Note: the PDK is modified. The flow below ran on IHP SG13G2 with a modified .lib file, in which the cells' delays, pin capacitances and power were randomly rescaled. The results are therefore not those of the original IHP SG13G2. The other PDK files (.lef, .gds, wire RC) are unchanged.

`config.mk`:
```
export PLATFORM = ihp-sg13g2
export DESIGN_NAME = div_man_div
export DESIGN_NICKNAME = d
export VERILOG_FILES = /design/src/rtl/div_man_div.sv
export SDC_FILE = /design/constraint.sdc
export NUM_CORES = 1
export LEC_CHECK = 0
export BUFFER_PORTS_ARGS = -buffer_cell sg13g2_buf_2
export CAP_MARGIN = 20
export CORE_ASPECT_RATIO = 0.75
export CORE_UTILIZATION = 65
export CTS_CLUSTER_SIZE = 4
export DETAILED_ROUTE_END_ITERATION = 10
export HOLD_SLACK_MARGIN = 0.06
export LIB_FILES = /design/modified/sg13g2_stdcell_typ_1p20V_25C.lib
export PLACE_DENSITY = 0.95
export SYNTH_ARGS = -nofsm -noshare
export SYNTH_HDL_FRONTEND = slang
export SYNTH_SLANG_ARGS = --single-unit
```
`constraint.sdc`:
```
create_clock -name i_clk -period 7.4 [get_ports i_clk]
set_input_delay 1.48 -clock i_clk [delete_from_list [all_inputs] [get_ports i_clk]]
set_output_delay 1.48 -clock i_clk [all_outputs]
set_load 0.005 [all_outputs]
```
`src/rtl/div_man_div.sv`:
```
// Iterative restoring mantissa divider: one quotient bit per clock behind a
// start/valid handshake. Produces a normalized quotient mantissa, an
// under-flag for the exponent stage and a rounding request.
module div_man_div #(
  parameter int unsigned SIZE_DATA = 24
) (
  input  logic                 i_clk,
  input  logic                 i_rst,
  input  logic                 i_start,
  input  logic [SIZE_DATA-1:0] i_data_a,
  input  logic [SIZE_DATA-1:0] i_data_b,
  output logic                 o_ready,
  output logic                 o_valid,
  output logic [SIZE_DATA-1:0] o_data_div,
  output logic                 o_under_flag,
  output logic                 o_rounding,
  output logic                 o_div_zero
);

  localparam int unsigned QW = SIZE_DATA + 3;  // quotient: mantissa + G/R/S bits
  localparam int unsigned RW = SIZE_DATA + 1;  // remainder: one guard bit for the shift
  localparam int unsigned CW = $clog2(SIZE_DATA + 3);
  localparam logic [CW-1:0] CntInit = CW'(SIZE_DATA + 2);

  typedef enum logic [1:0] {StIdle, StCalc, StDone} state_e;

  state_e state_q, state_d;

  logic [SIZE_DATA-1:0] b_q;
  logic [QW-1:0]        q_q;
  logic [RW-1:0]        rem_q;
  logic [CW-1:0]        cnt_q;

  logic [SIZE_DATA-1:0] data_q;
  logic                 under_q, round_q, dz_q;

  logic                 accept;
  logic                 b_zero;
  logic                 last_iter;
  logic                 rem_ge;
  logic [RW-1:0]        rem_sub;
  logic [QW-1:0]        q_calc;
  logic [RW-1:0]        rem_calc;
  logic [SIZE_DATA-1:0] mant;
  logic                 g_bit, r_bit, s_bit, under;

  assign accept    = (state_q == StIdle) && i_start;
  assign b_zero    = (i_data_b == '0);
  assign last_iter = (cnt_q == '0);

  // One restoring-division step; the remainder stays below 2*b so the shift never overflows.
  always_comb begin
    rem_ge   = (rem_q >= {1'b0, b_q});
    rem_sub  = rem_q - {1'b0, b_q};
    q_calc   = {q_q[QW-2:0], rem_ge};
    rem_calc = rem_ge ? (rem_sub << 1) : (rem_q << 1);
  end

  // Normalize the final quotient and derive guard/round/sticky from the last step's values.
  always_comb begin
    if (q_calc[QW-1]) begin
      mant  = q_calc[QW-1:3];
      g_bit = q_calc[2];
      r_bit = q_calc[1];
      s_bit = q_calc[0] | (|rem_calc);
      under = 1'b0;
    end else begin
      mant  = q_calc[QW-2:2];
      g_bit = q_calc[1];
      r_bit = q_calc[0];
      s_bit = |rem_calc;
      under = 1'b1;
    end
  end

  // State register.
  always_ff @(posedge i_clk) begin
    if (i_rst) begin
      state_q <= StIdle;
    end else begin
      state_q <= state_d;
    end
  end

  // Next-state logic.
  always_comb begin
    state_d = state_q;
    unique case (state_q)
      StIdle: begin
        if (i_start) state_d = b_zero ? StDone : StCalc;
      end
      StCalc: begin
        if (last_iter) state_d = StDone;
      end
      StDone: state_d = StIdle;
      default: state_d = StIdle;
    endcase
  end

  // Handshake outputs decoded from state.
  always_comb begin
    o_ready = (state_q == StIdle);
    o_valid = (state_q == StDone);
  end

  // Operand latch, iteration datapath and registered result.
  always_ff @(posedge i_clk) begin
    if (i_rst) begin
      b_q     <= '0;
      q_q     <= '0;
      rem_q   <= '0;
      cnt_q   <= '0;
      data_q  <= '0;
      under_q <= 1'b0;
      round_q <= 1'b0;
      dz_q    <= 1'b0;
    end else if (accept) begin
      b_q     <= i_data_b;
      q_q     <= '0;
      rem_q   <= {1'b0, i_data_a};
      cnt_q   <= CntInit;
      data_q  <= b_zero ? '1 : '0;
      under_q <= 1'b0;
      round_q <= 1'b0;
      dz_q    <= b_zero;
    end else if (state_q == StCalc) begin
      q_q   <= q_calc;
      rem_q <= rem_calc;
      if (!last_iter) begin
        cnt_q <= cnt_q - 1'b1;
      end else begin
        data_q  <= mant;
        under_q <= under;
        round_q <= (g_bit & r_bit) | (r_bit & s_bit);
      end
    end
  end

  assign o_data_div   = data_q;
  assign o_under_flag = under_q;
  assign o_rounding   = round_q;
  assign o_div_zero   = dz_q;

endmodule

```
`ihp-sg13g2_excerpts/config.mk`:
```
# From ihp-sg13g2/config.mk (excerpt)
# The design's config.mk overrides what is set with ?=.
export DONT_USE_CELLS += \
sg13g2_lgcp_1 \
sg13g2_sighold \
sg13g2_slgcp_1 \
sg13g2_dfrbp_2
export MIN_ROUTING_LAYER    ?= Metal2
export MAX_ROUTING_LAYER    ?= Metal5
```
`ihp-sg13g2_excerpts/tech.lef`:
```
# From ihp-sg13g2/lef/sg13g2_tech.lef (excerpt)
LAYER Metal2
  TYPE ROUTING ;
  DIRECTION VERTICAL ;
  PITCH 0.48 ;
  WIDTH 0.20 ;
END Metal2
LAYER Metal3
  TYPE ROUTING ;
  DIRECTION HORIZONTAL ;
  PITCH 0.42 ;
  WIDTH 0.20 ;
END Metal3
LAYER Metal4
  TYPE ROUTING ;
  DIRECTION VERTICAL ;
  PITCH 0.48 ;
  WIDTH 0.20 ;
END Metal4
LAYER Metal5
  TYPE ROUTING ;
  DIRECTION HORIZONTAL ;
  PITCH 0.42 ;
  WIDTH 0.20 ;
END Metal5
# From ihp-sg13g2/lef/sg13g2_stdcell.lef (excerpt)
SITE CoreSite
  CLASS CORE ;
  SIZE 0.48 BY 3.78 ;
END CoreSite
```
`ihp-sg13g2_excerpts/setRC.tcl`:
```
# From ihp-sg13g2/setRC.tcl (excerpt)
# Resistance in kohm and capacitance in pF, per um of wire. Final timing uses extracted values instead.
set_layer_rc -layer Metal2 -resistance 2.53519E-03 -capacitance 1.69121E-04
set_layer_rc -layer Metal3 -resistance 1.54329E-03 -capacitance 1.82832E-04
set_layer_rc -layer Metal4 -resistance 6.31424E-04 -capacitance 1.66454E-04
set_layer_rc -layer Metal5 -resistance 6.84051E-04 -capacitance 8.57431E-05
set_wire_rc -signal -resistance 2.07259E-03 -capacitance 1.73072E-04
set_wire_rc -clock -resistance 2.48603E-03 -capacitance 1.44812E-04
```
`ihp-sg13g2_excerpts/modified/cells.lib`:
```
/* Modified .lib (not the original IHP SG13G2 values) */
/* An excerpt, not the whole library; the values are the modified ones that the flow read. It holds,
   for a selection of cell families, the type with the most total area after synthesis of the first
   run. It also covers part of the worst setup path after layout of the first run. Some of that
   path's arcs have their delay table, with only the index points near the path's slews and loads.
   Where several tables fit an arc's edges, the slowest sets its delay; tables that set no delay on
   this path are left out. Further tables are examples, with their first few index points only.
   Everything else is left out. */
/* /design/modified/sg13g2_stdcell_typ_1p20V_25C.lib (modified) */
library (sg13g2_stdcell_typ_1p20V_25C) {
  delay_model : table_lookup;
  capacitive_load_unit (1,pf);
  leakage_power_unit : "1pW";
  time_unit : "1ns";
  voltage_unit : "1V";
  input_threshold_pct_fall : 50;
  input_threshold_pct_rise : 50;
  nom_voltage : 1.2;
  output_threshold_pct_fall : 50;
  output_threshold_pct_rise : 50;
  slew_lower_threshold_pct_fall : 20;
  slew_lower_threshold_pct_rise : 20;
  slew_upper_threshold_pct_fall : 80;
  slew_upper_threshold_pct_rise : 80;
  power_lut_template (POWER_7x7ds1) {
    variable_1 : input_transition_time;
    variable_2 : total_output_net_capacitance;
  }
  lu_table_template (TIMING_DELAY_7x7ds1) {
    variable_1 : input_net_transition;
    variable_2 : total_output_net_capacitance;
  }
  power_lut_template (passive_POWER_7x1ds1) {
    variable_1 : input_transition_time;
  }
  cell (sg13g2_a21oi_1) {
    area : 9.072;
    cell_leakage_power : 105.319;
    pin (Y) {
      direction : "output";
      function : "!((A1*A2)+B1)";
      internal_power () {
        related_pin : "B1";
        rise_power (POWER_7x7ds1) {
          index_1 ("0.0186, 0.0966, 0.174");
          index_2 ("0.001, 0.0234");
          values ( \
            "0.00268983, 0.00322651", \
            "0.00261853, 0.00292801", \
            "0.00280324, 0.0028362" \
          );
        }
      }
    }
    pin (A1) {
      direction : "input";
      capacitance : 0.00213988;
    }
    pin (A2) {
      direction : "input";
      capacitance : 0.00216514;
    }
    pin (B1) {
      direction : "input";
      capacitance : 0.00204359;
    }
  }
  cell (sg13g2_a221oi_1) {
    area : 14.5152;
    pin (Y) {
      direction : "output";
      function : "!((A1*A2)+(B1*B2)+C1)";
      timing () {
        related_pin : "B1";
        timing_sense : negative_unate;
        timing_type : combinational;
        when : "(A1 * !A2 * B2 * !C1)";
        cell_fall (TIMING_DELAY_7x7ds1) {
          index_1 ("0.174, 0.3294");
          index_2 ("0.001, 0.0234");
          values ( \
            "0.106068, 0.24004", \
            "0.136545, 0.304901" \
          );
        }
      }
    }
    pin (A1) {
      direction : "input";
      capacitance : 0.00210625;
    }
    pin (A2) {
      direction : "input";
      capacitance : 0.00213175;
    }
    pin (B1) {
      direction : "input";
      capacitance : 0.00207642;
    }
    pin (B2) {
      direction : "input";
      capacitance : 0.00214462;
    }
    pin (C1) {
      direction : "input";
      capacitance : 0.00202769;
    }
  }
  cell (sg13g2_and2_1) {
    area : 9.072;
    cell_leakage_power : 104.584;
    pin (X) {
      direction : "output";
      function : "(A*B)";
      timing () {
        related_pin : "A";
        timing_sense : positive_unate;
        timing_type : combinational;
        cell_rise (TIMING_DELAY_7x7ds1) {
          index_1 ("0.0186, 0.0966");
          index_2 ("0.001, 0.0234");
          values ( \
            "0.0735902, 0.149941", \
            "0.109321, 0.186752" \
          );
        }
      }
    }
    pin (A) {
      direction : "input";
      capacitance : 0.00205947;
    }
    pin (B) {
      direction : "input";
      capacitance : 0.00205426;
    }
  }
  cell (sg13g2_buf_1) {
    area : 7.2576;
    cell_leakage_power : 102.595;
    pin (X) {
      direction : "output";
      function : "A";
      timing () {
        related_pin : "A";
        timing_sense : positive_unate;
        timing_type : combinational;
        cell_rise (TIMING_DELAY_7x7ds1) {
          index_1 ("0.0186, 0.0966, 0.174, 0.3294");
          index_2 ("0.0234, 0.039");
          values ( \
            "0.142991, 0.197025", \
            "0.185043, 0.239165", \
            "0.211766, 0.265785", \
            "0.251353, 0.305271" \
          );
        }
      }
    }
    pin (A) {
      direction : "input";
      capacitance : 0.00160701;
    }
  }
  cell (sg13g2_dfrbpq_1) {
    area : 48.9888;
    cell_leakage_power : 352.256;
    pin (Q) {
      direction : "output";
      function : "IQ";
      timing () {
        related_pin : "CLK";
        timing_sense : non_unate;
        timing_type : rising_edge;
        cell_rise (TIMING_DELAY_7x7ds1) {
          index_1 ("0.0186, 0.0966");
          index_2 ("0.0234, 0.039");
          values ( \
            "0.398801, 0.47677", \
            "0.467464, 0.545641" \
          );
        }
      }
    }
    pin (CLK) {
      direction : "input";
      capacitance : 0.00207726;
      internal_power () {
        rise_power (passive_POWER_7x1ds1) {
          index_1 ("0.0186, 0.0966");
          values ( \
            "0.00994212, 0.00959445" \
          );
        }
      }
    }
    pin (D) {
      direction : "input";
      capacitance : 0.00106471;
    }
    pin (RESET_B) {
      direction : "input";
      capacitance : 0.00381499;
    }
    ff (IQ,IQN) {
      clear : "RESET_B'";
      clocked_on : "CLK";
      next_state : "D";
    }
  }
  cell (sg13g2_inv_1) {
    area : 5.4432;
    cell_leakage_power : 57.9629;
    pin (Y) {
      direction : "output";
      function : "!(A)";
      timing () {
        related_pin : "A";
        timing_sense : negative_unate;
        timing_type : combinational;
        cell_rise (TIMING_DELAY_7x7ds1) {
          index_1 ("0.0186, 0.0966, 0.174");
          index_2 ("0.001, 0.0234, 0.039");
          values ( \
            "0.0211816, 0.0874438, 0.131981", \
            "0.0410284, 0.1312, 0.177512", \
            "0.0509431, 0.165861, 0.217574" \
          );
        }
      }
    }
    pin (A) {
      direction : "input";
      capacitance : 0.00226529;
    }
  }
  cell (sg13g2_mux2_1) {
    area : 18.144;
    cell_leakage_power : 152.73;
    pin (X) {
      direction : "output";
      function : "(!S*A0)+(S*A1)";
      timing () {
        related_pin : "A0";
        timing_sense : positive_unate;
        timing_type : combinational;
        cell_rise (TIMING_DELAY_7x7ds1) {
          index_1 ("0.0186, 0.0966");
          index_2 ("0.001, 0.0234");
          values ( \
            "0.126753, 0.240055", \
            "0.18373, 0.297566" \
          );
        }
      }
    }
    pin (A0) {
      direction : "input";
      capacitance : 0.00189077;
    }
    pin (A1) {
      direction : "input";
      capacitance : 0.00196153;
    }
    pin (S) {
      direction : "input";
      capacitance : 0.00343421;
    }
  }
  cell (sg13g2_nand2_1) {
    area : 7.2576;
    cell_leakage_power : 51.1847;
    pin (Y) {
      direction : "output";
      function : "!(A*B)";
      internal_power () {
        related_pin : "B";
        rise_power (POWER_7x7ds1) {
          index_1 ("0.0186, 0.0966, 0.174");
          index_2 ("0.001, 0.0234, 0.039");
          values ( \
            "0.00153452, 0.00165058, 0.00163117", \
            "0.00141451, 0.0015435, 0.00154758", \
            "0.00150603, 0.00149498, 0.00152418" \
          );
        }
      }
    }
    pin (A) {
      direction : "input";
      capacitance : 0.00193357;
    }
    pin (B) {
      direction : "input";
      capacitance : 0.00199534;
    }
  }
  cell (sg13g2_nand4_1) {
    area : 10.8864;
    pin (Y) {
      direction : "output";
      function : "!(A*B*C*D)";
      timing () {
        related_pin : "B";
        timing_sense : negative_unate;
        timing_type : combinational;
        cell_fall (TIMING_DELAY_7x7ds1) {
          index_1 ("0.0966, 0.174, 0.3294");
          index_2 ("0.001, 0.0234");
          values ( \
            "0.152454, 0.441523", \
            "0.181392, 0.489204", \
            "0.223204, 0.57592" \
          );
        }
      }
    }
    pin (A) {
      direction : "input";
      capacitance : 0.00192359;
    }
    pin (B) {
      direction : "input";
      capacitance : 0.00201693;
    }
    pin (C) {
      direction : "input";
      capacitance : 0.00202948;
    }
    pin (D) {
      direction : "input";
      capacitance : 0.00200956;
    }
  }
  cell (sg13g2_nor2_1) {
    area : 7.2576;
    cell_leakage_power : 81.265;
    pin (Y) {
      direction : "output";
      function : "!(A+B)";
    }
    pin (A) {
      direction : "input";
      capacitance : 0.00231092;
    }
    pin (B) {
      direction : "input";
      capacitance : 0.00221849;
    }
  }
  cell (sg13g2_nor4_2) {
    area : 21.7728;
    pin (Y) {
      direction : "output";
      function : "!(A+B+C+D)";
      timing () {
        related_pin : "C";
        timing_sense : negative_unate;
        timing_type : combinational;
        cell_rise (TIMING_DELAY_7x7ds1) {
          index_1 ("0.0186, 0.0966, 0.174, 0.3294");
          index_2 ("0.001, 0.0468");
          values ( \
            "0.168341, 0.674371", \
            "0.211904, 0.722437", \
            "0.241187, 0.767127", \
            "0.283189, 0.857681" \
          );
        }
      }
    }
    pin (A) {
      direction : "input";
      capacitance : 0.00437675;
    }
    pin (B) {
      direction : "input";
      capacitance : 0.00434504;
    }
    pin (C) {
      direction : "input";
      capacitance : 0.00431077;
    }
    pin (D) {
      direction : "input";
      capacitance : 0.00420582;
    }
  }
  cell (sg13g2_o21ai_1) {
    area : 9.072;
    cell_leakage_power : 117.775;
    pin (Y) {
      direction : "output";
      function : "!((A1+A2)*B1)";
      timing () {
        related_pin : "B1";
        timing_sense : negative_unate;
        timing_type : combinational;
        when : "(!A1 * A2)";
        cell_rise (TIMING_DELAY_7x7ds1) {
          index_1 ("0.0186, 0.0966");
          index_2 ("0.001, 0.0234");
          values ( \
            "0.0322399, 0.127751", \
            "0.0614902, 0.181125" \
          );
        }
      }
    }
    pin (A1) {
      direction : "input";
      capacitance : 0.00306811;
    }
    pin (A2) {
      direction : "input";
      capacitance : 0.00303995;
    }
    pin (B1) {
      direction : "input";
      capacitance : 0.00292076;
    }
  }
  cell (sg13g2_or4_1) {
    area : 14.5152;
    cell_leakage_power : 126.591;
    pin (X) {
      direction : "output";
      function : "(A+B+C+D)";
      timing () {
        related_pin : "A";
        timing_sense : positive_unate;
        timing_type : combinational;
        cell_rise (TIMING_DELAY_7x7ds1) {
          index_1 ("0.0186, 0.0966");
          index_2 ("0.001, 0.0234");
          values ( \
            "0.0803845, 0.163257", \
            "0.13165, 0.21434" \
          );
        }
      }
    }
    pin (A) {
      direction : "input";
      capacitance : 0.00170798;
    }
    pin (B) {
      direction : "input";
      capacitance : 0.00164812;
    }
    pin (C) {
      direction : "input";
      capacitance : 0.0016265;
    }
    pin (D) {
      direction : "input";
      capacitance : 0.00157231;
    }
  }
  cell (sg13g2_tiehi) {
    area : 7.2576;
    cell_leakage_power : 48.7755;
    pin (L_HI) {
      direction : "output";
      function : "1";
    }
  }
  cell (sg13g2_xnor2_1) {
    area : 14.5152;
    cell_leakage_power : 233.72;
    pin (Y) {
      direction : "output";
      function : "!(A^B)";
      timing () {
        related_pin : "A";
        timing_sense : non_unate;
        timing_type : combinational;
        cell_rise (TIMING_DELAY_7x7ds1) {
          index_1 ("0.0186, 0.0966");
          index_2 ("0.001, 0.0234");
          values ( \
            "0.0908415, 0.311313", \
            "0.136836, 0.365034" \
          );
        }
      }
    }
    pin (A) {
      direction : "input";
      capacitance : 0.00528448;
    }
    pin (B) {
      direction : "input";
      capacitance : 0.00478301;
    }
  }
}
```
# results with the modified .lib
After elaboration in Yosys (flattened, before gate mapping) --
Index checks and enable logic that the tools add are counted.
Word-level totals: register bits 109, bits of input ports 51, output and inout bits 29
Cells by class: add/sub/neg operators 2, magnitude comparators 1, eq/ne operators 5, mux-type cells 19, bitwise operators 5, reduce and logical (&&, ||, !) cells 13
Operators with widths (number):
- two-way mux 24 bit | 7
- >= comparator 25 x 24 -> 1 bit | 1
- two-way mux 25 bit | 1
- OR reduction 25 bit | 1
- zero test 24 bit | 1
- subtractor 24 bit | 1
- two-way mux 5 bit | 3
- AND reduction 2 bit | 5
- two-way mux 2 bit | 3
- != test 2 bit (second input constant) | 3
- zero test 5 bit | 1
- subtractor 5 x 1 -> 5 bit (second input constant) | 1
- two-way mux 1 bit | 4
- case mux 2 bit (2 select lines) | 1
- nonzero test 2 bit | 2
- bitwise AND 1 bit | 2
- equality test 2 x 1 -> 1 bit (second input constant) | 1
- equality test 2 bit (second input constant) | 1
- zero test 2 bit | 1
- OR 1 bit | 2
- OR reduction 2 bit | 1
- logical AND 1 bit | 1
- NOT 1 bit | 1

Longest topological paths before layout --
Gate-level depths: netlist of the first run.
depth after elaboration 7, gate-level depth with buffers 18, gate-level depth less buffers 12

Worst setup path after synthesis of the first run --
Ideal clock, no wire load.
kind input-to-reg, from in i_start, to reg round_q (netlist: o_rounding), data arrival time 2985 ps, path slack 4163 ps, stages on the path 13, buffers on the path 2, path through inv_1 -> nor2_1 -> nand2b_1 -> buf_1 -> nand2_1 -> buf_4 -> nor3_1 -> or2_2 -> a221oi_1 -> and4_1 -> nand4_1 -> nor4_2 -> a221oi_1
On the way: longest elaborated chain between the ends 2
RTL lines:
- start: declaration | line 9 | input logic i_start,
- logical AND 1 bit | line 47 | assign accept = (state_q == StIdle) && i_start;
- OR reduction 2 bit (no line)
- end signal: assignment | line 134 | round_q <= (g_bit & r_bit) | (r_bit & s_bit);
- end: declaration | line 35 | logic under_q, round_q, dz_q;
No other way between the ends. A chain may end at the register's enable or synchronous reset.

Worst setup path after layout of the first run --
from reg b_q[0], to reg round_q (netlist: o_rounding)
On the way: longest elaborated chain between the ends 7
RTL lines:
- start: declaration | line 29 | logic [SIZE_DATA-1:0] b_q;
- start signal: assignment | line 118 | b_q <= i_data_b;
- subtractor 24 bit / >= comparator 25 x 24 -> 1 bit (equally long branches) | line 54, 53
- two-way mux 25 bit | line 56 | rem_calc = rem_ge ? (rem_sub << 1) : (rem_q << 1);
- OR reduction 25 bit | line 65, 71
- OR 1 bit | line 65 | s_bit = q_calc[0] | (|rem_calc);
- two-way mux 1 bit | line 61 | if (q_calc[QW-1]) begin
- bitwise AND 1 bit | line 134
- OR 1 bit * | line 134
Every way passes the cells marked *; elsewhere a longest branch is shown, timed or not.

Cells and area after synthesis of the first run, for the excerpt's cell types --
Cells by type:
- dfrbpq_1 | number 109, area 5339.8 um^2
- a21oi_1 | number 127, area 1152.1 um^2
- nand2_1 | number 153, area 1110.4 um^2
- xnor2_1 | number 36, area 522.5 um^2
- mux2_1 | number 25, area 453.6 um^2
- buf_1 | number 58, area 420.9 um^2
- nor2_1 | number 54, area 391.9 um^2
- o21ai_1 | number 42, area 381.0 um^2
- a221oi_1 | number 18, area 261.3 um^2
- inv_1 | number 37, area 201.4 um^2
- nand4_1 | number 15, area 163.3 um^2
- and2_1 | number 16, area 145.2 um^2
- nor4_2 | number 6, area 130.6 um^2
- or4_1 | number 6, area 87.1 um^2
- tiehi | number 1, area 7.3 um^2
- other types (26) | number 295, area 3586.7 um^2
- all cells | number 998, area 14355.1 um^2

Worst setup path after layout of the first run, arc by arc --
Extracted parasitics: loads include the wires, and delays are computed at the effective capacitance, not at the whole load.
Launch: kind reg-to-reg, clock arrival at the launching flip-flop 0.3318 ns
Arcs:
- dfrbpq_1 | arc CLK -> Q, edge in and out rise -> rise, wire delay to the input 0.0000 ns, input slew 0.0376 ns, fanout 7, output load 0.0261 pF, cell delay 0.4288 ns, output arrival 0.7606 ns
- nor2b_1 | arc B_N -> Y, edge in and out rise -> rise, wire delay to the input 0.0002 ns, input slew 0.2012 ns, fanout 1, output load 0.0028 pF, cell delay 0.2636 ns, output arrival 1.0244 ns
- a221oi_1 | arc B2 -> Y, edge in and out rise -> fall, wire delay to the input 0.0000 ns, input slew 0.1433 ns, fanout 2, output load 0.0090 pF, cell delay 0.1432 ns, output arrival 1.1676 ns
- o21ai_1 | arc A1 -> Y, edge in and out fall -> rise, wire delay to the input 0.0001 ns, input slew 0.1281 ns, fanout 6, output load 0.0243 pF, cell delay 0.3360 ns, output arrival 1.5036 ns
- nand4_1 | arc B -> Y, edge in and out rise -> fall, wire delay to the input 0.0006 ns, input slew 0.3290 ns, fanout 5, output load 0.0173 pF, cell delay 0.4793 ns, output arrival 1.9835 ns
- nand4_1 | arc B -> Y, edge in and out fall -> rise, wire delay to the input 0.0002 ns, input slew 0.3918 ns, fanout 1, output load 0.0029 pF, cell delay 0.1784 ns, output arrival 2.1622 ns
- nand3_1 | arc A -> Y, edge in and out rise -> fall, wire delay to the input 0.0000 ns, input slew 0.1496 ns, fanout 5, output load 0.0173 pF, cell delay 0.3103 ns, output arrival 2.4725 ns
- nand2_2 | arc B -> Y, edge in and out fall -> rise, wire delay to the input 0.0002 ns, input slew 0.2777 ns, fanout 6, output load 0.0257 pF, cell delay 0.2249 ns, output arrival 2.6975 ns
- buf_1 | arc A -> X, edge in and out rise -> rise, wire delay to the input 0.0001 ns, input slew 0.1728 ns, fanout 7, output load 0.0269 pF, cell delay 0.2231 ns, output arrival 2.9207 ns
- buf_1 | arc A -> X, edge in and out rise -> rise, wire delay to the input 0.0005 ns, input slew 0.1441 ns, fanout 7, output load 0.0248 pF, cell delay 0.2062 ns, output arrival 3.1274 ns
- o21ai_1 | arc A1 -> Y, edge in and out rise -> fall, wire delay to the input 0.0002 ns, input slew 0.1337 ns, fanout 1, output load 0.0039 pF, cell delay 0.1172 ns, output arrival 3.2447 ns
- o21ai_1 | arc B1 -> Y, edge in and out fall -> rise, wire delay to the input 0.0000 ns, input slew 0.0670 ns, fanout 1, output load 0.0056 pF, cell delay 0.0729 ns, output arrival 3.3176 ns
- nand4_1 | arc C -> Y, edge in and out rise -> fall, wire delay to the input 0.0001 ns, input slew 0.1258 ns, fanout 1, output load 0.0058 pF, cell delay 0.2374 ns, output arrival 3.5550 ns
- nor4_2 | arc C -> Y, edge in and out fall -> rise, wire delay to the input 0.0000 ns, input slew 0.1733 ns, fanout 1, output load 0.0068 pF, cell delay 0.3072 ns, output arrival 3.8623 ns
- a221oi_1 | arc B1 -> Y, edge in and out rise -> fall, wire delay to the input 0.0001 ns, input slew 0.2409 ns, fanout 1, output load 0.0019 pF, cell delay 0.1251 ns, output arrival 3.9875 ns
At the end point: data arrival time 3.9875 ns, required time 7.4783 ns, path slack 3.4908 ns

# results with the modified .lib
==> impl_metrics.env, run 1 <==
export IMPL_fillers=961
export IMPL_post_cts_repair_setup_buffers=0
export IMPL_htree_levels=4
export IMPL_setup_slack_ns=3.49
export IMPL_grt_pass1_vias=7596
export IMPL_fin_nets=1219
export IMPL_startpoint_type="flip-flop"
export IMPL_drc_errors=0
export IMPL_wl_per_cell_um=26.4
export IMPL_r2r_worst_path_cells=14
export IMPL_hold_class="flip-flop to flip-flop"
export IMPL_finalHoldViolCount=0
export IMPL_total_power_uw=1720
export IMPL_metal2_length_mm=14.5
export IMPL_cts_sinks=109
export IMPL_max_freq_mhz=256
export IMPL_cts_root_buf="buf_8"
export IMPL_dr_max_layer_used="Metal5"
export IMPL_outcome="finished with violations"
export IMPL_period_minus_slack_ns=3.91
export IMPL_cts_resized=0
export IMPL_grtUsageTotal_pct=12.4
export IMPL_first_pass_iters=5
export IMPL_die_h_um=164
export IMPL_grt_max_degree=17
export IMPL_path_class="flip-flop to flip-flop"
export IMPL_leakage_uw=0.371
export IMPL_drive_above_1_share_pct=10.3
export IMPL_vdd_drop_max_mv=1.65
export IMPL_cts_buffers=17
export IMPL_die_w_um=207
export IMPL_powerDensity_nw_per_um2=109
export IMPL_place_area_sq_um=15000
export IMPL_initial_core_util_pct=67.4
export IMPL_clock_latency_ns=0.33
export IMPL_drtIter0Drc=625
export IMPL_synth_area_sq_um=14400
export IMPL_cp_max_fo=7
export IMPL_hold_buffers=0
export IMPL_route_metal3_wl_mm=14.4
export IMPL_synth_seq_area_share_pct=37.2
export IMPL_die_area_sq_um=33800
export IMPL_violations="fanout limit"
export IMPL_portBuffers=79
export IMPL_rsz0062_at_grt="false"
export IMPL_synth_top_cell_area_share_pct=37.2
export IMPL_whs_ns=0.462
export IMPL_antenna_found_initial=0
export IMPL_fin_crit_sh_pct=52.8
export IMPL_synth_seq_cells=109
export IMPL_syn_to_final_growth_pct=9.52
export IMPL_vias=7612
export IMPL_cts_tree="done"
export IMPL_drv_slew=0
export IMPL_fp_row_count=33
export IMPL_skew_ns=0.00967
export IMPL_ant_nets=0
export IMPL_slowest_delay_ns=0.48
export IMPL_cts_path_max_buffers=2
export IMPL_holdPathStages=2
export IMPL_maxSlewHeadroom_pct=53.9
export IMPL_metal4_length_mm=1.74
export IMPL_hold_end="o_div_zero$_SDFFE_PP0P_"
export IMPL_arrival_ns=3.99
export IMPL_taps=0
export IMPL_tns_ns=0
export IMPL_cpMaxStageDelayCell="nand4_1"
export IMPL_final_cell_area_sq_um=15700
export IMPL_yosys_warnings=1
export IMPL_coreArea_sq_um=21300
export IMPL_synth_distinct_cells=41
export IMPL_clkTransAtPathRegs_ns=0.04
export IMPL_synth_top_area_cell="dfrbpq_1"
export IMPL_syn_instance_count=998
export IMPL_grt_pass1_wl_mm=49.3
export IMPL_pin_count=80
export IMPL_drv_fanout=1
export IMPL_worstPathCellList="nor2b_1 > a221oi_1 > o21ai_1 > nand4_1 > nand4_1 > nand3_1 > nand2_2 > buf_1 > buf_1 > o21ai_1 > o21ai_1 > nand4_1 > nor4_2 > a221oi_1"
export IMPL_cp_end_kind="flip-flop"
export IMPL_vias_per_cell=6.51
export IMPL_setup_viol=0
export IMPL_cp_data_required_time_ns=7.48
export IMPL_tightest_slew_ns=1.16
export IMPL_hpwlAfterDp_mm=23.9
export IMPL_cap_violations=0
export IMPL_hold_start="o_div_zero$_SDFFE_PP0P_"
export IMPL_timing_rr_end="o_rounding$_SDFFE_PP0P_"
export IMPL_pre_cts_slack_ns=3.46
export IMPL_diodes=0
export IMPL_reg2reg_setup_slack_ns=3.49
export IMPL_grt_ovfl_total=0
export IMPL_avgSynthCellArea_sq_um=14.4
export IMPL_routabilityCongestion=0.535
export IMPL_drt_total_wl_mm=30.9
export IMPL_synthTopCellsByArea="dfrbpq_1 37%, a21oi_1 8.0%, nand2_1 7.7%"
export IMPL_r2r_start="b_q[0]$_SDFFE_PP0P_"
-- synthesized netlist by cell type (all sizes together) --
master and number:
mux2 26, nor2b 39, a21o 12, nor3 23
xnor2 36, or3 4, tiehi 1, and2 18
or4 6, nand2 156, a21oi 128, xor2 15
a22oi 59, buf 115, nand4 15, dfrbpq 109
nand3 20, a221oi 18, nand3b 2, and3 4
nor4 16, o21ai 42, inv 37, and4 5
nor2 56, nand2b 31, or2 5
-- layout by cell type (no fill, tap or decap), drive strengths merged --
| master | Yosys | final |
|---|---|---|
| nor3 | 23 | 23 |
| xnor2 | 36 | 36 |
| nand3b | 2 | 2 |
| or3 | 4 | 4 |
| a22oi | 59 | 59 |
| buf | 115 | 175 |
| nand3 | 20 | 20 |
| nand4 | 15 | 15 |
| nand2 | 156 | 156 |
| nor2b | 39 | 39 |
| inv | 37 | 40 |
| or2 | 5 | 5 |
| nor2 | 56 | 56 |
| a21oi | 128 | 128 |
| and2 | 18 | 18 |
| and3 | 4 | 4 |
| or4 | 6 | 6 |
| nand2b | 31 | 31 |
| tiehi | 1 | 109 |
| mux2 | 26 | 26 |
| nor4 | 16 | 16 |
| a221oi | 18 | 18 |
| and4 | 5 | 5 |
| xor2 | 15 | 15 |
| o21ai | 42 | 42 |
| a21o | 12 | 12 |
| dfrbpq | 109 | 109 |
-- power breakdown --
| part | internal, uW | switching, uW |
|---|---|---|
| Clock | 334 | 141 |
| Combinational | 185 | 275 |
| Sequential | 755 | 26.8 |
-- flip-flops by register name, indices dropped and copies added, names as in the netlist --
name,count
state_q,2
b_q,24
q_q,26
cnt_q,5
o_div_zero,1
o_data_div,24
o_rounding,1
o_under_flag,1
rem_q,25
-- worst max path at each step --
| stage | from | endpoint | slack, ns | depth (start not counted) |
|---|---|---|---|---|
| after floorplan | i_start | o_rounding$_SDFFE_PP0P_ | 4.16 | 13 |
| after global placement | i_data_b[11] | o_data_div[9]$_SDFFE_PP0P_ | 3.48 | 8 |
| after detailed placement | i_data_b[11] | o_data_div[10]$_SDFFE_PP0P_ | 3.46 | 8 |
| after CTS | b_q[0]$_SDFFE_PP0P_ | o_rounding$_SDFFE_PP0P_ | 3.54 | 14 |
| after global routing | b_q[0]$_SDFFE_PP0P_ | o_rounding$_SDFFE_PP0P_ | 3.06 | 14 |
| final | b_q[0]$_SDFFE_PP0P_ | o_rounding$_SDFFE_PP0P_ | 3.49 | 14 |
-- routing by layer --
| layer | vias to the layer above | track usage [%] |
|---|---|---|
| Metal1 | 3728 | - |
| Metal2 | 3509 | 29.9 |
| Metal3 | 350 | 20.6 |
| Metal4 | 25 | 0.253 |
| Metal5 | - | 0 |
-- logic make-up after synthesis --
| kind of cell | after synthesis | synth area share (%) |
|---|---|---|
| and+or+nand+nor | 400 | 24.5 |
| AOI/OAI and AO/OA | 259 | 18.1 |
| buffers and inverters | 152 | 11.7 |
| DFF | 109 | 37.2 |
| xor gates and xnor gates | 51 | 5.16 |
| muxes | 26 | 3.30 |
| other | 1 | 0.0506 |
-- area by class of cell --
| type | instances | area, sq um | share of cell area (%) |
|---|---|---|---|
| tie | 109 | 791 | 5.03 |
| timing repair buffer | 158 | 1290 | 8.20 |
| sequential | 109 | 5340 | 34.0 |
| multi-input combinational | 736 | 7340 | 46.7 |
| inverter | 37 | 201 | 1.28 |
| clock buffer | 17 | 749 | 4.77 |
| clock inverter | 3 | 16.3 | 0.104 |
-- critical path, delay by kind of cell, from the launching register on --
family                 cells  cell delay (ns)
AOI/OAI and AO/OA          5             0.80
buffers and inverters      2             0.43
DFF                        1             0.43
and+or+nand+nor            7             2.00
-- through the flow --
stage                     cells  util [%]
after floorplan            1106         -
after global placement     1149      70.2
after detailed placement   1149      70.2
after CTS                  1169      73.8
after global routing       1169      73.8
final                      1169      73.8
(Power assumes the default switching activity.)
==> run 2, diff against run 1 <==
--- a/config.mk
+++ b/config.mk
@@ -8,12 +8,12 @@
 export BUFFER_PORTS_ARGS = -buffer_cell sg13g2_buf_2
 export CAP_MARGIN = 20
 export CORE_ASPECT_RATIO = 0.75
-export CORE_UTILIZATION = 65
+export CORE_UTILIZATION = 61
 export CTS_CLUSTER_SIZE = 4
 export DETAILED_ROUTE_END_ITERATION = 10
 export HOLD_SLACK_MARGIN = 0.06
 export LIB_FILES = /design/modified/sg13g2_stdcell_typ_1p20V_25C.lib
-export PLACE_DENSITY = 0.95
+export PLACE_DENSITY = 0.91
 export SYNTH_ARGS = -nofsm -noshare
 export SYNTH_HDL_FRONTEND = slang
 export SYNTH_SLANG_ARGS = --single-unit
==> constraint.sdc (replaced) <==
create_clock -name i_clk -period 3.7 [get_ports i_clk]
set_input_delay 0.74 -clock i_clk [delete_from_list [all_inputs] [get_ports i_clk]]
set_output_delay 0.74 -clock i_clk [all_outputs]
set_load 0.005 [all_outputs]
# results with the modified .lib
==> run 2 against run 1 <==
The flow still finishes with violations (fanout limit). Register-to-register slack worse by 3.3 ns. Global-route usage down 0.99 points. Sequential power up 100%. Setup slack worse by 3.3 ns. Clock skew down 0.0030 ns. Cell area up 1.7%. Cell count up 2.5%. Maximum frequency up 11%. Via count up 0.43%. Critical path type unchanged.
==> impl_metrics.env, run 2 (synthesis results as in run 1) <==
export IMPL_rsz0062_at_grt="false"
export IMPL_path_class="flip-flop to flip-flop"
export IMPL_coreArea_sq_um=22700
export IMPL_htree_levels=4
export IMPL_reg2reg_setup_slack_ns=0.18
export IMPL_cp_end_kind="flip-flop"
export IMPL_largest_reg_flops=26
export IMPL_pin_count=80
export IMPL_vdd_drop_max_mv=18.9
export IMPL_first_pass_iters=4
export IMPL_cts_root_buf="buf_8"
export IMPL_drtIter0Drc=604
export IMPL_tns_ns=0
export IMPL_grtUsageTotal_pct=11.5
export IMPL_total_power_uw=3510
export IMPL_tightest_slew_ns=0.548
export IMPL_setup_slack_ns=0.183
export IMPL_startpoint_type="flip-flop"
export IMPL_pre_cts_slack_ns=0.0533
export IMPL_drv_fanout=1
export IMPL_drive_above_1_share_pct=12.0
export IMPL_skew_ns=0.00667
export IMPL_syn_to_final_growth_pct=11.4
export IMPL_reg_top3="q_q (26), rem_q (25)"
export IMPL_worstPathCellList="xor2_1 > nor3_2 > nand4_1 > buf_1 > nor3_2 > nand4_1 > nand3_1 > and2_2 > buf_4 > nand2_1 > xnor2_1 > or4_1 > nor4_2 > a221oi_1"
export IMPL_portBuffers=79
export IMPL_metal2_length_mm=14.6
export IMPL_layout_common_cells="153 x nand2_1, 127 x a21oi_1, 109 x tiehi, 101 x buf_1, 98 x dfrbpq_1"
export IMPL_regMostFlops="q_q"
export IMPL_cap_violations=0
export IMPL_fin_nets=1248
export IMPL_grt_max_degree=17
export IMPL_cp_data_required_time_ns=3.78
export IMPL_hold_class="flip-flop to flip-flop"
export IMPL_route_metal3_wl_mm=14.4
export IMPL_ant_nets=0
export IMPL_r2r_worst_path_cells=14
export IMPL_cts_sinks=109
export IMPL_leakage_uw=0.425
export IMPL_cpMaxStageDelayCell="dfrbpq_2"
export IMPL_setup_viol=0
export IMPL_clkTransAtPathRegs_ns=0.04
export IMPL_antenna_found_initial=0
export IMPL_die_w_um=212
export IMPL_cts_path_max_buffers=2
export IMPL_clock_latency_ns=0.33
export IMPL_metal4_length_mm=1.87
export IMPL_max_freq_mhz=284
export IMPL_drt_total_wl_mm=31.0
export IMPL_violations="fanout limit"
export IMPL_vias_per_cell=6.38
export IMPL_timing_rr_end="o_rounding$_SDFFE_PP0P_"
export IMPL_routabilityCongestion=0.522
export IMPL_cts_tree="done"
export IMPL_finalHoldViolCount=0
export IMPL_powerDensity_nw_per_um2=220
export IMPL_hold_end="o_div_zero$_SDFFE_PP0P_"
export IMPL_holdPathStages=2
export IMPL_arrival_ns=3.60
export IMPL_initial_core_util_pct=63.2
export IMPL_hpwlAfterDp_mm=23.7
export IMPL_fin_crit_sh_pct=95.1
export IMPL_r2r_start="b_q[22]$_SDFFE_PP0P_"
export IMPL_die_h_um=168
export IMPL_grt_pass1_wl_mm=48.5
export IMPL_drc_errors=0
export IMPL_post_route_util_pct=70.5
export IMPL_wl_per_cell_um=25.8
export IMPL_taps=0
export IMPL_cts_buffers=17
export IMPL_grt_pass1_vias=7586
export IMPL_period_minus_slack_ns=3.52
export IMPL_maxSlewHeadroom_pct=78.1
export IMPL_die_area_sq_um=35600
export IMPL_slowest_delay_ns=0.38
export IMPL_grt_ovfl_total=0
export IMPL_drv_slew=0
export IMPL_outcome="finished with violations"
export IMPL_hold_start="o_div_zero$_SDFFE_PP0P_"
export IMPL_fp_row_count=34
export IMPL_cp_max_fo=8
export IMPL_diodes=0
export IMPL_vias=7645
export IMPL_final_common_cell="nand2_1"
==> run 2: changes by cell type in the layout (fill, tap and decap cells not counted), moves of 4 or more <==
| cell | delta |
|---|---|
| dfrbpq_2 | +11 |
| nor2b_1 | -4 |
| buf_1 | +22 |
| buf_2 | +6 |
| dfrbpq_1 | -11 |
| nor2b_2 | +4 |
==> run 2: area by class of cell <==
cell class	instances	area (sq um)
multi-input cells	736	7360
fillers	1096	6700
flip-flops and latches	109	5360
repair buffers	187	1520
tie cells	109	791
clock buffers	17	749
inverters	37	201
clock inverters	3	16.3
==> run 2: power by group <==
group          total, uW  switching, uW  internal (uW)
Combinational        995            589            405
Sequential          1560           48.6           1510
Clock                959            291            667
==> run 2: per-layer routing <==
layer,vias up,share of wire [%],global-route usage (%)
Metal3,362,47,19.3
Metal4,11,6.0,0.236
Metal1,3775,-,-
Metal2,3497,47,27.1
Metal5,-,0.31,0
==> run 2: critical path: cells and delay by family, from the launching register on <==
kind            cells  cell delay [ns]
flops               1             0.38
simple gates        9             1.96
compound gates      1             0.12
xor+xnor            2             0.50
buf+inv             2             0.31
==> run 2: through the flow <==
| stage | hold slack (ns) | instances | instance area (sq um) |
|---|---|---|---|
| final | 0.467 | 1198 | 16000 |
| after global routing | 0.504 | 1198 | 16000 |
| after CTS | 0.478 | 1183 | 15800 |
| after detailed placement | 0.460 | 1161 | 15000 |
| after global placement | 0.444 | 1161 | 15000 |
| after floorplan | 0.440 | 1106 | 15100 |
==> run 2: how the worst max path moves through the flow <==
stage                     slack [ns]                    from                      end  cells past startpoint
after global routing           0.005   rem_q[0]$_SDFFE_PP0P_  o_rounding$_SDFFE_PP0P_                     14
after global placement          0.24     b_q[0]$_SDFFE_PP0P_  o_rounding$_SDFFE_PP0P_                     14
after floorplan                 0.73  rem_q[10]$_SDFFE_PP0P_  o_rounding$_SDFFE_PP0P_                     15
after detailed placement        0.05    b_q[21]$_SDFFE_PP0P_  o_rounding$_SDFFE_PP0P_                     13
final                           0.18    b_q[22]$_SDFFE_PP0P_  o_rounding$_SDFFE_PP0P_                     14
after CTS                       0.04    b_q[21]$_SDFFE_PP0P_  o_rounding$_SDFFE_PP0P_                     14
==> run 2: repair_timing <==
action                     in CTS  in global routing
setup endpoints to repair       1                  9
pin swaps                       1                 14
hold buffers                    0                  0
setup buffers                   2                 15
gates resized for setup         0                 20
==> run 3, diff against run 2 <==
--- a/config.mk
+++ b/config.mk
@@ -8,12 +8,13 @@
 export BUFFER_PORTS_ARGS = -buffer_cell sg13g2_buf_2
 export CAP_MARGIN = 20
 export CORE_ASPECT_RATIO = 0.75
-export CORE_UTILIZATION = 61
+export CORE_UTILIZATION = 62
+export CTS_BUF_LIST = sg13g2_buf_8
 export CTS_CLUSTER_SIZE = 4
 export DETAILED_ROUTE_END_ITERATION = 10
 export HOLD_SLACK_MARGIN = 0.06
 export LIB_FILES = /design/modified/sg13g2_stdcell_typ_1p20V_25C.lib
-export PLACE_DENSITY = 0.91
+export PLACE_DENSITY = 0.92
 export SYNTH_ARGS = -nofsm -noshare
 export SYNTH_HDL_FRONTEND = slang
 export SYNTH_SLANG_ARGS = --single-unit
# results with the modified .lib
==> run 3 against run 2 <==
Setup slack lost 0.021 ns. Sequential share of layout area increased by 0.52 points. Cell area decreased by 1.6%. Routed wire length hardly changed. Critical endpoint unchanged. Combinational power is essentially flat. Register-to-register slack got worse by 0.02 ns. Critical path depth is 2 higher. Via count up 0.22%. The flow still finishes with violations (fanout limit). Largest cell class unchanged. Highest routed layer unchanged.
==> impl_metrics.env, run 3 (synthesis results as in run 1) <==
export IMPL_portBuffers=79
export IMPL_intPower_uw=2280
export IMPL_cp_data_required_time_ns=3.73
export IMPL_post_route_util_pct=69.9
export IMPL_initial_core_util_pct=63.8
export IMPL_tns_ns=0
export IMPL_drive_above_1_share_pct=11.8
export IMPL_cts_path_max_buffers=2
export IMPL_clkPwrFrac_pct=18.8
export IMPL_drv_fanout=1
export IMPL_wl_per_cell_um=25.6
export IMPL_drtIter0Drc=510
export IMPL_layout_common_cells="153 x nand2_1, 126 x a21oi_1, 110 x buf_1, 109 x tiehi, 100 x dfrbpq_1"
export IMPL_regMostFlops="q_q"
export IMPL_skew_ns=0.0114
export IMPL_drv_slew=0
export IMPL_grt_pass1_vias=7544
export IMPL_grt_ovfl_total=0
export IMPL_r2r_worst_path_cells=16
export IMPL_max_freq_mhz=283
export IMPL_setup_viol=0
export IMPL_vias_per_cell=6.34
export IMPL_metal4_length_mm=1.81
export IMPL_violations="fanout limit"
export IMPL_die_area_sq_um=35100
export IMPL_cpMaxStageDelayCell="dfrbpq_1"
export IMPL_cts_buffers=17
export IMPL_fin_nets=1258
export IMPL_cp_buffers_inverters=4
export IMPL_die_w_um=211
export IMPL_ant_nets=0
export IMPL_hpwlAfterDp_mm=24.1
export IMPL_startpoint_type="flip-flop"
export IMPL_seqPwrFrac_pct=49.1
export IMPL_syn_to_final_growth_pct=9.65
export IMPL_dr_max_layer_used="Metal5"
export IMPL_cp_end_kind="flip-flop"
export IMPL_cp_max_fo=7
export IMPL_fin_crit_sh_pct=95.6
export IMPL_arrival_ns=3.56
export IMPL_largest_reg_flops=26
export IMPL_taps=0
export IMPL_first_pass_iters=5
export IMPL_outcome="finished with violations"
export IMPL_tightest_slew_ns=0.474
export IMPL_r2r_start="b_q[0]$_SDFFE_PP0P_"
export IMPL_drt_total_wl_mm=30.9
export IMPL_htree_levels=4
export IMPL_clkTransAtPathRegs_ns=0.04
export IMPL_slowest_delay_ns=0.48
export IMPL_die_h_um=167
export IMPL_route_metal3_wl_mm=13.9
export IMPL_hold_class="flip-flop to flip-flop"
export IMPL_final_common_cell="nand2_1"
export IMPL_path_class="flip-flop to flip-flop"
export IMPL_final_cells=1208
export IMPL_worstPathCellList="nor2b_1 > a221oi_1 > o21ai_1 > buf_2 > nand4_1 > buf_1 > and3_1 > or4_1 > nand2_2 > buf_1 > buf_1 > o21ai_1 > o21ai_1 > nand4_1 > nor4_2 > a221oi_1"
export IMPL_vias=7662
export IMPL_reg2reg_setup_slack_ns=0.16
export IMPL_dp_cells=1160
export IMPL_reg_top3="q_q (26), rem_q (25)"
export IMPL_diodes=0
export IMPL_hold_buffers=0
export IMPL_cts_tree="done"
export IMPL_grt_pass1_wl_mm=48.6
export IMPL_fillers=1108
export IMPL_grt_max_degree=17
export IMPL_fp_row_count=34
export IMPL_metal2_length_mm=14.8
export IMPL_coreArea_sq_um=22500
export IMPL_timing_rr_end="o_rounding$_SDFFE_PP0P_"
export IMPL_cts_root_buf="buf_8"
export IMPL_clock_latency_ns=0.27
export IMPL_maxSlewHeadroom_pct=81.1
export IMPL_cap_violations=0
export IMPL_finalHoldViolCount=0
export IMPL_hold_end="o_div_zero$_SDFFE_PP0P_"
export IMPL_pin_count=80
export IMPL_antenna_found_initial=0
export IMPL_routabilityCongestion=0.521
export IMPL_cts_sinks=109
export IMPL_cpLargestDelayFamily="simple AND/OR/NAND/NOR gates"
export IMPL_holdPathStages=2
export IMPL_vdd_drop_max_mv=10.1
export IMPL_leakage_uw=0.417
export IMPL_powerDensity_nw_per_um2=201
export IMPL_grtUsageTotal_pct=11.6
export IMPL_hold_start="o_div_zero$_SDFFE_PP0P_"
export IMPL_netSwitchingFraction_pct=28.0
export IMPL_p_switching_uw=886
export IMPL_drc_errors=0
export IMPL_p_comb_share_pct=32.2
export IMPL_period_minus_slack_ns=3.54
-- run 3: changes by cell type in the layout (fill, tap and decap cells not counted), sizes merged --
cell	before	now
buf	204	214
-- run 3: metrics by stage --
step	hold slack [ns]	power (uW)	instance area, sq um	setup WS (ns)
final	0.497	3170	15700	0.162
after global routing	0.525	3320	15700	-0.0766
after CTS	0.490	3070	15500	0.0263
after detailed placement	0.457	2480	15000	-0.0181
after global placement	0.470	2440	15000	0.185
after floorplan	0.440	2380	15100	0.734
-- run 3: cell type report --
class	count	area, sq um	share of cell area (%)
clock buffer	17	401	2.55
clock inverter	3	16.3	0.104
inverter	37	201	1.28
multi-input combinational	736	7370	46.8
sequential	109	5360	34.0
tie	109	791	5.02
timing repair buffer	197	1610	10.2
-- run 3: repair_timing --
action | in CTS | in global routing
endpoints found under the setup margin | 1 | 4
setup buffers | 2 | 27
resized for setup | 1 | 18
pin swaps | 1 | 18
-- run 3: power by group through the flow --
stage	sequential [uW]	combinational [uW]	clock [uW]
floorplan	1540	840	0
global placement	1570	873	0
detailed placement	1570	905	0
CTS	1550	920	601
global route	1560	1120	642
finish	1560	1020	595
-- run 3: worst max-delay path by stage --
stage | end | depth (start not counted) | slack [ns] | start
global placement | o_rounding$_SDFFE_PP0P_ | 13 | 0.18 | b_q[21]$_SDFFE_PP0P_
global route | o_rounding$_SDFFE_PP0P_ | 16 | -0.08 | b_q[0]$_SDFFE_PP0P_
detailed placement | o_rounding$_SDFFE_PP0P_ | 13 | -0.02 | b_q[21]$_SDFFE_PP0P_
CTS | o_rounding$_SDFFE_PP0P_ | 13 | 0.03 | rem_q[9]$_SDFFE_PP0P_
floorplan | o_rounding$_SDFFE_PP0P_ | 15 | 0.73 | rem_q[10]$_SDFFE_PP0P_
finish | o_rounding$_SDFFE_PP0P_ | 16 | 0.16 | b_q[0]$_SDFFE_PP0P_
-- run 3: worst register-to-register path, stage by stage (launching register included) --
cell      delay, ns
dfrbpq_1       0.48
nor2b_1        0.29
a221oi_1       0.12
o21ai_1        0.14
buf_2          0.17
nand4_1        0.17
buf_1          0.19
and3_1         0.12
or4_1          0.23
nand2_2        0.15
buf_1          0.14
buf_1          0.15
o21ai_1        0.12
o21ai_1        0.10
nand4_1        0.29
nor4_2         0.32
a221oi_1       0.13
-- run 3: routing by layer --
metal,GRT usage [%],up-vias
Metal3,18.8,372
Metal2,27.8,3454
Metal4,0.189,23
Metal5,0.514,-
Metal1,-,3813
